[config.mk]
export PLATFORM = ihp-sg13g2
export DESIGN_NAME = div_cascade_ctrl_flat
export DESIGN_NICKNAME = d
export VERILOG_FILES = /design/src/rtl/div_cascade_ctrl_if.sv /design/src/rtl/div_cascade_ctrl.sv /design/src/flat_wrapper.sv
export SDC_FILE = /design/constraint.sdc
export NUM_CORES = 1
export LEC_CHECK = 0
export ABC_CLOCK_PERIOD_IN_PS = 2500
export BUFFER_PORTS_ARGS = -buffer_cell sg13g2_buf_2
export CORE_AREA = 22 22 85 88
export CTS_CLUSTER_DIAMETER = 80
export DETAILED_ROUTE_END_ITERATION = 10
export DIE_AREA = 0 0 107 110
export MAX_ROUTING_LAYER = Metal4
export PLACE_DENSITY = 0.59
export SETUP_SLACK_MARGIN = 0.15
export SYNTH_ARGS = -nofsm -noshare
export SYNTH_HDL_FRONTEND = slang
export SYNTH_SLANG_ARGS = --single-unit
[constraint.sdc]
create_clock -name clk -period 2.5 [get_ports clk]
set_clock_uncertainty 0.15 [all_clocks]
set_input_delay 0.25 -clock clk [delete_from_list [all_inputs] [get_ports clk]]
set_output_delay 0.25 -clock clk [all_outputs]
set_load 0.01 [all_outputs]
[src/rtl/div_cascade_ctrl_if.sv]
// Control/status bundle for the divider cascade sequencer.
// Optional lap-capture signals exist only when DIV_CASCADE_LAP_EN is defined.
interface div_cascade_ctrl_if;
  logic       strobe;
  logic       start;
  logic       stop;
  logic       clr;
  logic [3:0] lo_cnt;
  logic [3:0] hi_cnt;
  logic       lo_wrap;
  logic       hi_wrap;
  logic       running;
`ifdef DIV_CASCADE_LAP_EN
  logic       lap;
  logic [3:0] lap_lo;
  logic [3:0] lap_hi;
`endif

  modport master (
    output strobe, start, stop, clr,
`ifdef DIV_CASCADE_LAP_EN
    output lap,
    input  lap_lo, lap_hi,
`endif
    input  lo_cnt, hi_cnt, lo_wrap, hi_wrap, running
  );

  modport slave (
    input  strobe, start, stop, clr,
`ifdef DIV_CASCADE_LAP_EN
    input  lap,
    output lap_lo, lap_hi,
`endif
    output lo_cnt, hi_cnt, lo_wrap, hi_wrap, running
  );
endinterface

[src/rtl/div_cascade_ctrl.sv]
// Stopwatch timebase: IDLE/RUN/PAUSE run control over a two-digit modulo cascade.
// Define DIV_CASCADE_LAP_EN to add lap capture registers.
module div_cascade_ctrl #(
  parameter int unsigned DIV_LO = 3,
  parameter int unsigned DIV_HI = 6
) (
  input  logic              clk,
  input  logic              rst,
  div_cascade_ctrl_if.slave bus
);
  typedef enum logic [1:0] {IDLE = 2'd0, RUN = 2'd1, PAUSE = 2'd2} state_e;

  localparam logic [3:0] LO_MAX = 4'(DIV_LO - 1);
  localparam logic [3:0] HI_MAX = 4'(DIV_HI - 1);

  state_e     state_q, state_d;
  logic [3:0] lo_q, lo_d, hi_q, hi_d;
  logic       lo_wrap_q, lo_wrap_d, hi_wrap_q, hi_wrap_d;
  logic       ce, run_dec;

  always_ff @(posedge clk) begin
    if (rst) state_q <= IDLE;
    else     state_q <= state_d;
  end

  // stop outranks start, so a coincident pair never leaves IDLE/PAUSE
  always_comb begin
    state_d = state_q;
    if (bus.clr) begin
      state_d = IDLE;
    end else begin
      unique case (state_q)
        IDLE:    if (bus.start && !bus.stop) state_d = RUN;
        RUN:     if (bus.stop)               state_d = PAUSE;
        PAUSE:   if (bus.start && !bus.stop) state_d = RUN;
        default: state_d = IDLE;
      endcase
    end
  end

  always_comb begin
    run_dec = (state_q == RUN);
    ce      = run_dec && bus.strobe && !bus.clr;
  end

  always_comb begin
    lo_d      = lo_q;
    hi_d      = hi_q;
    lo_wrap_d = 1'b0;
    hi_wrap_d = 1'b0;
    if (bus.clr) begin
      lo_d = 4'd0;
      hi_d = 4'd0;
    end else if (ce) begin
      if (lo_q == LO_MAX) begin
        lo_d      = 4'd0;
        lo_wrap_d = 1'b1;
        if (hi_q == HI_MAX) begin
          hi_d      = 4'd0;
          hi_wrap_d = 1'b1;
        end else begin
          hi_d = hi_q + 4'd1;
        end
      end else begin
        lo_d = lo_q + 4'd1;
      end
    end
  end

  always_ff @(posedge clk) begin
    if (rst) begin
      lo_q      <= 4'd0;
      hi_q      <= 4'd0;
      lo_wrap_q <= 1'b0;
      hi_wrap_q <= 1'b0;
    end else begin
      lo_q      <= lo_d;
      hi_q      <= hi_d;
      lo_wrap_q <= lo_wrap_d;
      hi_wrap_q <= hi_wrap_d;
    end
  end

  assign bus.lo_cnt  = lo_q;
  assign bus.hi_cnt  = hi_q;
  assign bus.lo_wrap = lo_wrap_q;
  assign bus.hi_wrap = hi_wrap_q;
  assign bus.running = run_dec;

`ifdef DIV_CASCADE_LAP_EN
  logic [3:0] lap_lo_q, lap_lo_d, lap_hi_q, lap_hi_d;

  // snapshot is of the pre-update counts, alongside any coincident strobe
  always_comb begin
    lap_lo_d = lap_lo_q;
    lap_hi_d = lap_hi_q;
    if (bus.clr) begin
      lap_lo_d = 4'd0;
      lap_hi_d = 4'd0;
    end else if (bus.lap && state_q != IDLE) begin
      lap_lo_d = lo_q;
      lap_hi_d = hi_q;
    end
  end

  always_ff @(posedge clk) begin
    if (rst) begin
      lap_lo_q <= 4'd0;
      lap_hi_q <= 4'd0;
    end else begin
      lap_lo_q <= lap_lo_d;
      lap_hi_q <= lap_hi_d;
    end
  end

  assign bus.lap_lo = lap_lo_q;
  assign bus.lap_hi = lap_hi_q;
`endif
endmodule
[src/flat_wrapper.sv]
// flat-port wrapper written by rule: the top's interface ports become plain ports
module div_cascade_ctrl_flat 
#(
  parameter int unsigned DIV_LO = 3,
  parameter int unsigned DIV_HI = 6
)
  (clk, rst, bus_strobe, bus_start, bus_stop, bus_clr, bus_lo_cnt, bus_hi_cnt, bus_lo_wrap, bus_hi_wrap, bus_running);
  div_cascade_ctrl_if bus_i ();
  input  logic clk;
  input  logic rst;
  input wire logic [$bits(bus_i.strobe)-1:0] bus_strobe;
  input wire logic [$bits(bus_i.start)-1:0] bus_start;
  input wire logic [$bits(bus_i.stop)-1:0] bus_stop;
  input wire logic [$bits(bus_i.clr)-1:0] bus_clr;
  output wire logic [$bits(bus_i.lo_cnt)-1:0] bus_lo_cnt;
  output wire logic [$bits(bus_i.hi_cnt)-1:0] bus_hi_cnt;
  output wire logic [$bits(bus_i.lo_wrap)-1:0] bus_lo_wrap;
  output wire logic [$bits(bus_i.hi_wrap)-1:0] bus_hi_wrap;
  output wire logic [$bits(bus_i.running)-1:0] bus_running;
  assign bus_i.strobe = bus_strobe;
  assign bus_i.start = bus_start;
  assign bus_i.stop = bus_stop;
  assign bus_i.clr = bus_clr;
  assign bus_lo_cnt = bus_i.lo_cnt;
  assign bus_hi_cnt = bus_i.hi_cnt;
  assign bus_lo_wrap = bus_i.lo_wrap;
  assign bus_hi_wrap = bus_i.hi_wrap;
  assign bus_running = bus_i.running;
  div_cascade_ctrl #(.DIV_LO(DIV_LO), .DIV_HI(DIV_HI)) u_core (.clk(clk), .rst(rst), .bus(bus_i));
endmodule
==> results of run 1 <==
synth_stat cells (all sizes together):
cell type  instances
dfrbpq            12
nor2              12
nand2b             5
a21oi              4
inv                4
o21ai              4
nand2              3
nand3              3
nor3               3
xnor2              3
nand4              2
nor2b              2
nor4               2
or2                2
or4                2
a22oi              1
and2               1
buf                1
mux2               1
tiehi              1
xor2               1
worst paths after layout:
check	startpoint	endpoint	slack (ns)	cells past startpoint
max	u_core.bus.lo_cnt[0]	u_core.bus.hi_cnt[3]	1.35	4
min	bus_stop	u_core.state_q[0]	0.07	2
max reg2reg	u_core.bus.lo_cnt[0]	u_core.bus.hi_cnt[3]	1.35	4
min reg2reg	u_core.bus.lo_cnt[3]	u_core.bus.lo_cnt[3]	0.21	2
cells by family after synthesis:
group                  after synthesis
XOR/XNOR                             4
other                                1
multiplexers                         1
AO/OA/AOI/OAI                        9
flip-flops                          12
buffers and inverters                5
AND/OR/NAND/NOR                     37
cell type report:
type                    instances  area (um^2)  share of cell area
clock buffers                   3         27.2              0.0195
inverters                       4         21.8              0.0156
tie cells                      12         87.1              0.0625
repair buffers                 17          152               0.109
multi-input cells              51          517               0.371
flip-flops and latches         12          588               0.422
sequential cells by signal (all words and copies together) (netlist names):
signal,count
u_core.bus.hi_cnt,4
u_core.bus.hi_wrap,1
u_core.bus.lo_cnt,4
u_core.bus.lo_wrap,1
u_core.state_q,2
routing by layer:
layer	vias to the layer above	global-route usage	share of wire
Metal5	-	-	0
Metal3	7	0.0379	0.44
Metal2	214	0.0670	0.54
Metal1	293	-	-
Metal4	0	0	0.020
worst max-delay path: stages, from the launching register on:
cell and delay, ns:
dfrbpq_1 0.24, nand2b_1 0.15, or4_1 0.26, or4_1 0.20
nand2_1 0.04
power by group:
group / switching (mW) / total, mW / internal (mW)
Clock: 0.0354 / 0.0595 / 0.0240
Sequential: 0.000341 / 0.258 / 0.258
Combinational: 0.00818 / 0.0130 / 0.00484
==> flow_summary.yaml, run 1 <==
sta:
  tightest_slew_ns: 0.213
  hold_ws_ns: 0.0680
  fin_crit_sh: 0.460
  finalHoldViolations: 0
  max_clock_freq_mhz: 869
  finalSetupViolCount: 0
  relSlewSlack: 0.915
  layout_setup_ws_ns: 1.35
  min_period_ns: 1.15
  rsz0062_at_grt: "false"
  fin_tns_setup_ns: 0
  slew_violations: 0
  drv_fanout: 0
route:
  firstDrtPassIters: 4
  drtIter0Drc: 50
  ant_nets: 0
  metal2Wirelength_mm: 1.06
  vias: 514
  drcViolationCount: 0
  metal3_length_um: 852
  wl_metal4_um: 39
  drt_wl_total_mm: 1.95
  via_per_inst: 5.19
  wl_per_cell_um: 19.7
synth:
  synth_seq_cells: 12
  synth_area_leaders: "dfrbpq_1, nor2_1, nor4_2"
  yosysSeqAreaShare: 0.514
  syn_avg_cell_area_um2: 16.6
  synth_cells: 69
  synth_compound_area_frac: 0.0730
  synth_top_area_share: 0.514
  ys_warn_count: 1
  synth_comb_area_leader: "simple AND/OR/NAND/NOR gates"
  synth_top_area_cell: "dfrbpq_1"
  synth-simple-area-share: 0.313
  muxShareOfSynthArea: 0.0159
  synth-xor-area-share: 0.0508
  syn_area_um2: 1140
  synth_cell_type_count: 23
clock_tree:
  path_clk_slew_ns: 0.07
  post_cts_resized: 0
  clock_latency_ns: 0.16
  ctsHtreeMaxLevel: 1
  cts_max_path_buffers: 2
  cts_setup_buffers: 0
  cts_root_buf: "buf_2"
  postCtsHoldBufs: 0
  cts.sinks: 12
  cts_buffers: 3
  cts_tree: "built"
cells_and_area:
  final_common_cell: "buf_2"
  fin_util: 0.345
  layout.cells.non_filler: 99
  final_nets: 107
  fin_area_um2: 1390
  drive_above_1_share: 0.232
  mostFrequentLayoutCells: "buf_2, nor2_1, dfrbpq_1, tiehi"
  areaGrowthSynthToFinish_pct: 21.9
  num_antenna_cells: 0
  fillers: 273
global_routing:
  grt_pass1_vias: 546
  antenna_found_initial: 0
  overflow: 0
  grt_usage: 0.0352
  grt_max_degree: 9
  grt_pass1_wl_mm: 3.21
floorplan:
  die_h_um: 110
  core_area_um2: 4040
  rows: 17
  initial_core_util: 0.283
  dieArea_um2: 11800
  ioPinCount: 17
  die_w_um: 107
  tap_cells: 0
power_and_ir_drop:
  power.density_nw_per_um2: 238
  finalPower_uw: 331
  peakVddDrop_v: 0.000707
  p_leak_nw: 169
placed_design:
  placed_cell_area_um2: 1370
  dp_slack_ns: 1.29
  dp.cells: 96
  gp_congestion: 0.576
  io_buffers: 16
critical_path:
  required_ns: 2.40
  cp.arrival_ns: 1.05
  crit_type: "register to register"
  critPathMaxFanout: 7
  start_kind: "register"
  cp-end-kind: "register"
outcome:
  status: "complete, no violations"
min_path:
  holdCritPathClass: "primary input to register"
flow_run:
  drv_cap: 0
Power figures use the tool's default switching activity.
==> inputs of run 2 (changes only) <==
Settings changed: ABC_CLOCK_PERIOD_IN_PS 2500 to 1160.
Clock period 2.5 ns to 1.16 ns, I/O delays scaled along.
==> run 2 against run 1 <==
- first-iteration DRC count shrank 28%
- worst hold slack lost 0.039 ns
- total power up 130%
- critical endpoint is now u_core.bus.lo_cnt[3]
- largest cell class unchanged
- largest power group unchanged
- highest routed layer unchanged
==> flow_summary.yaml, run 2 (synthesis results as in run 1) <==
outcome:
  status: "complete, no violations"
power_and_ir_drop:
  p_int_uw: 639
  p_sw_uw: 109
  clock_power_share: 0.198
  p_comb_frac: 0.059
  p_leak_nw: 156
  power_frac_seq: 0.743
  peakVddDrop_v: 0.00215
  finalPower_uw: 749
  p_sw_frac: 0.146
  power.density_nw_per_um2: 464
route:
  ant_nets: 0
  drt_wl_total_mm: 2.29
  drcViolationCount: 0
  wl_per_cell_um: 19.8
  vias: 603
  firstDrtPassIters: 4
  via_per_inst: 5.20
  drtIter0Drc: 36
cells_and_area:
  drive_above_1_share: 0.259
  mostFrequentLayoutCells: "buf_2, nor2_1, buf_1, tiehi, dfrbpq_1"
  fin_util: 0.400
  final_nets: 123
  num_antenna_cells: 0
  fin_area_um2: 1610
  final_common_cell: "buf_2"
  areaGrowthSynthToFinish_pct: 41.3
  fillers: 272
flow_run:
  drv_cap: 0
sta:
  finalSetupViolCount: 0
  slew_violations: 0
  rsz0062_at_grt: "true"
  min_period_ns: 1.11
  drv_fanout: 0
  fin_tns_setup_ns: 0
  hold_ws_ns: 0.0286
  tightest_slew_ns: 0.175
  fin_crit_sh: 0.955
  relSlewSlack: 0.930
  finalHoldViolations: 0
  max_clock_freq_mhz: 903
clock_tree:
  clock_latency_ns: 0.17
  cts_max_path_buffers: 2
  cts_root_buf: "buf_2"
  cts_buffers: 3
  ctsHtreeMaxLevel: 1
  cts.sinks: 12
  cts_tree: "built"
  path_clk_slew_ns: 0.07
critical_path:
  cp-end-kind: "register"
  r2r_cells: 6
  cpPeakStageDelay_ns: 0.19
  required_ns: 1.07
  reg2reg_to: "u_core.bus.lo_cnt[3]"
  start_kind: "register"
  crit_path_start: "u_core.state_q[1]"
  critPathMaxFanout: 4
  cp.arrival_ns: 1.02
  r2r_start: "u_core.state_q[1]"
  worstSetupEndpoint: "u_core.bus.lo_cnt[3]"
  ff2ff_setup_slack_ns: 0.05
  cp_cell_sequence: "nand2b_2, buf_8, buf_1, nor3_1, xnor2_1, nor2_1"
  slowest_stage: "dfrbpq_1"
  crit_type: "register to register"
floorplan:
  dieArea_um2: 11800
  ioPinCount: 17
  initial_core_util: 0.283
  rows: 17
  core_area_um2: 4040
  tap_cells: 0
  die_w_um: 107
  die_h_um: 110
global_routing:
  grt_usage: 0.0386
  overflow: 0
  grt_max_degree: 8
  grt_pass1_wl_mm: 3.44
  grt_pass1_vias: 588
  antenna_found_initial: 0
placed_design:
  hpwl_mm: 1.65
  gp_congestion: 0.582
  placed_cell_area_um2: 1390
  io_buffers: 16
min_path:
  holdCritPathClass: "primary input to register"
[run 2: final cells by class]
type	instances	area (um^2)	area share
Clock buffer	4	34.5	0.0213
Inverter	4	34.5	0.0213
Multi-Input combinational cell	51	523	0.324
Sequential cell	12	591	0.366
Tie cell	12	87.1	0.0539
Timing Repair Buffer	33	345	0.213
[run 2: per-stage QoR]
step / instances / worst slack, ns
3_3_place_gp: 99 / 0.0697
2_1_floorplan: 80 / 0.134
4_1_cts: 111 / 0.0808
3_5_place_dp: 99 / 0.0697
5_1_grt: 116 / 0.0141
6_report: 116 / 0.0527
[run 2: layer usage]
metal   share of wire  vias to the layer above  GRT usage  routed length, um
Metal1              -                      323          -                  -
Metal2           0.55                      261     0.0727               1260
Metal3           0.41                       19     0.0420                942
Metal4          0.038                        0          0                 88
Metal5              0                        -          -                  0
[run 2: power by group through the flow]
stage               Combinational, mW  Sequential (mW)  Clock (mW)
floorplan                      0.0163            0.568           0
global placement               0.0277            0.568           0
detailed placement             0.0281            0.568           0
CTS                            0.0355            0.555       0.157
global route                   0.0489            0.554       0.170
finish                         0.0442            0.556       0.148
[run 2: repair_timing]
item,4_1_cts,5_1_grt
pin swaps,5,3
setup buffers,5,5
hold buffers,3,0
endpoints found under the hold margin,4,0
endpoints found under the setup margin,7,11
resized for setup,1,9
[run 2: worst max-delay path: cells and delay by family, from the launching register on]
family / cells / cell delay (ns)
simple gates: 3 / 0.35
flops: 1 / 0.19
buf+inv: 2 / 0.18
xor+xnor: 1 / 0.13
[run 2: worst min path at each step]
stage               startpoint                   end  slack (ns)  cells past startpoint
finish                     rst  u_core.bus.lo_cnt[0]        0.03                      4
floorplan                  rst    u_core.bus.lo_wrap        0.02                      1
detailed placement    bus_stop     u_core.state_q[0]        0.10                      2
global route           bus_clr  u_core.bus.lo_cnt[0]        0.05                      4
CTS                        rst  u_core.bus.lo_cnt[0]        0.02                      4
global placement      bus_stop     u_core.state_q[0]        0.10                      2
==> inputs of run 3 (changes only) <==
Settings changed: ABC_CLOCK_PERIOD_IN_PS 1160 to 1200.
Clock period 1.16 ns to 1.2 ns, I/O delays scaled along.
==> run 3 against run 2 <==
- total power shrank 4.0%
- fmax grew 2.1%
- via count down 4.8%
- global-route usage about the same
- critical endpoint is now u_core.bus.hi_cnt[3]
- largest cell class unchanged
- highest routed layer unchanged
==> flow_summary.yaml, run 3 (synthesis results as in run 1) <==
outcome:
  status: "complete, no violations"
route:
  via_per_inst: 5.08
  top_layer: "Metal4"
  wl_per_cell_um: 20.0
  firstDrtPassIters: 4
  wl_metal4_um: 66
  metal2Wirelength_mm: 1.31
  drt_wl_total_mm: 2.27
  drcViolationCount: 0
  metal3_length_um: 887
  drtIter0Drc: 21
  vias: 574
  ant_nets: 0
floorplan:
  die_h_um: 110
  core_area_um2: 4040
  ioPinCount: 17
  tap_cells: 0
  dieArea_um2: 11800
  rows: 17
  die_w_um: 107
  initial_core_util: 0.283
clock_tree:
  cts_max_path_buffers: 2
  cts_buffers: 3
  path_clk_slew_ns: 0.07
  cts_tree: "built"
  clock_latency_ns: 0.17
  cts.sinks: 12
  cts_root_buf: "buf_2"
  ctsHtreeMaxLevel: 1
critical_path:
  cp-end-kind: "register"
  cpPeakStageDelay_ns: 0.26
  critPathMaxFanout: 4
  cp.arrival_ns: 1.00
  cp_cell_sequence: "or2_1, or4_1, or4_1, nand2_2"
  crit_top_cell: "or4_1"
  path_buf_inv: 0
  crit_type: "register to register"
  slowest_stage: "or4_1"
  required_ns: 1.12
  start_kind: "register"
  critical-path-top-delay-family: "simple AND/OR/NAND/NOR gates"
power_and_ir_drop:
  clock_power_share: 0.202
  p_sw_frac: 0.146
  peakVddDrop_v: 0.00338
  finalPower_uw: 719
  p_int_uw: 614
  p_sw_uw: 105
  p_comb_frac: 0.051
  p_leak_nw: 159
  power_frac_seq: 0.747
  power.density_nw_per_um2: 463
sta:
  max_clock_freq_mhz: 922
  layout_setup_ws_ns: 0.116
  slew_violations: 0
  fin_crit_sh: 0.903
  drv_fanout: 0
  min_period_ns: 1.08
  rsz0062_at_grt: "true"
  tightest_slew_ns: 0.189
  hold_ws_ns: 0.0148
  finalHoldViolations: 0
  fin_tns_setup_ns: 0
  relSlewSlack: 0.925
  finalSetupViolCount: 0
placed_design:
  io_buffers: 16
  dp_slack_ns: 0.114
  hpwl_mm: 1.69
  gp_congestion: 0.582
min_path:
  holdCritPathClass: "primary input to register"
global_routing:
  overflow: 0
  grt_pass1_wl_mm: 3.52
  grt_max_degree: 8
  grt_usage: 0.0391
  grt_pass1_vias: 569
  antenna_found_initial: 0
cells_and_area:
  areaGrowthSynthToFinish_pct: 35.9
  final_common_cell: "buf_2"
  final_nets: 120
  mostFrequentLayoutCells: "buf_2, nor2_1, tiehi, buf_1, dfrbpq_1"
  num_antenna_cells: 0
  drive_above_1_share: 0.257
flow_run:
  drv_cap: 0
[run 3: path summary, 6_finish.rpt]
check	start	endpoint	slack, ns	cells after the start
max	u_core.bus.lo_cnt[2]	u_core.bus.hi_cnt[3]	0.12	4
min	rst	u_core.bus.lo_cnt[0]	0.01	4
min reg2reg	u_core.bus.hi_cnt[2]	u_core.bus.hi_cnt[2]	0.22	2
max reg2reg	u_core.bus.lo_cnt[2]	u_core.bus.hi_cnt[3]	0.12	4
[run 3: layout make-up]
| type | instances | area (um^2) |
|---|---|---|
| tie | 12 | 87.1 |
| clock buffer | 4 | 34.5 |
| multi-input combinational | 51 | 526 |
| inverter | 4 | 23.6 |
| fill | 270 | 2490 |
| sequential | 12 | 591 |
| timing repair buffer | 30 | 290 |
[run 3: through the flow]
stage | area [um^2] | utilization | cells
2_1_floorplan | 1230 | - | 80
3_3_place_gp | 1390 | 0.344 | 99
3_5_place_dp | 1390 | 0.344 | 99
4_1_cts | 1520 | 0.376 | 112
5_1_grt | 1550 | 0.384 | 113
6_report | 1550 | 0.384 | 113
[run 3: per-layer routing]
metal,global-route usage,vias to the layer above
Metal1,-,319
Metal2,0.0776,243
Metal3,0.0395,12
Metal4,0,0
Metal5,-,-
[run 3: tightest hold or removal path: cells and delay by family]
family	cells	cell delay (ns)
compound gates	1	0.05
buf+inv	1	0.06
simple gates	2	0.08
[run 3: power by group through the flow]
| stage | registers (mW) | clock network (mW) | logic (mW) |
|---|---|---|---|
| floorplan | 0.549 | 0 | 0.0158 |
| global placement | 0.549 | 0 | 0.0275 |
| detailed placement | 0.549 | 0 | 0.0274 |
| CTS | 0.536 | 0.157 | 0.0340 |
| global route | 0.535 | 0.167 | 0.0407 |
| finish | 0.537 | 0.145 | 0.0365 |
[run 3: what timing repair did]
| item | in CTS | in global routing |
|---|---|---|
| endpoints found under the setup margin | 5 | 8 |
| endpoints found under the hold margin | 4 | 0 |
| resized for setup | 1 | 4 |
| gates cloned | 0 | 0 |
| pin swaps | 4 | 8 |
| setup buffers | 6 | 1 |
| hold buffers | 3 | 0 |
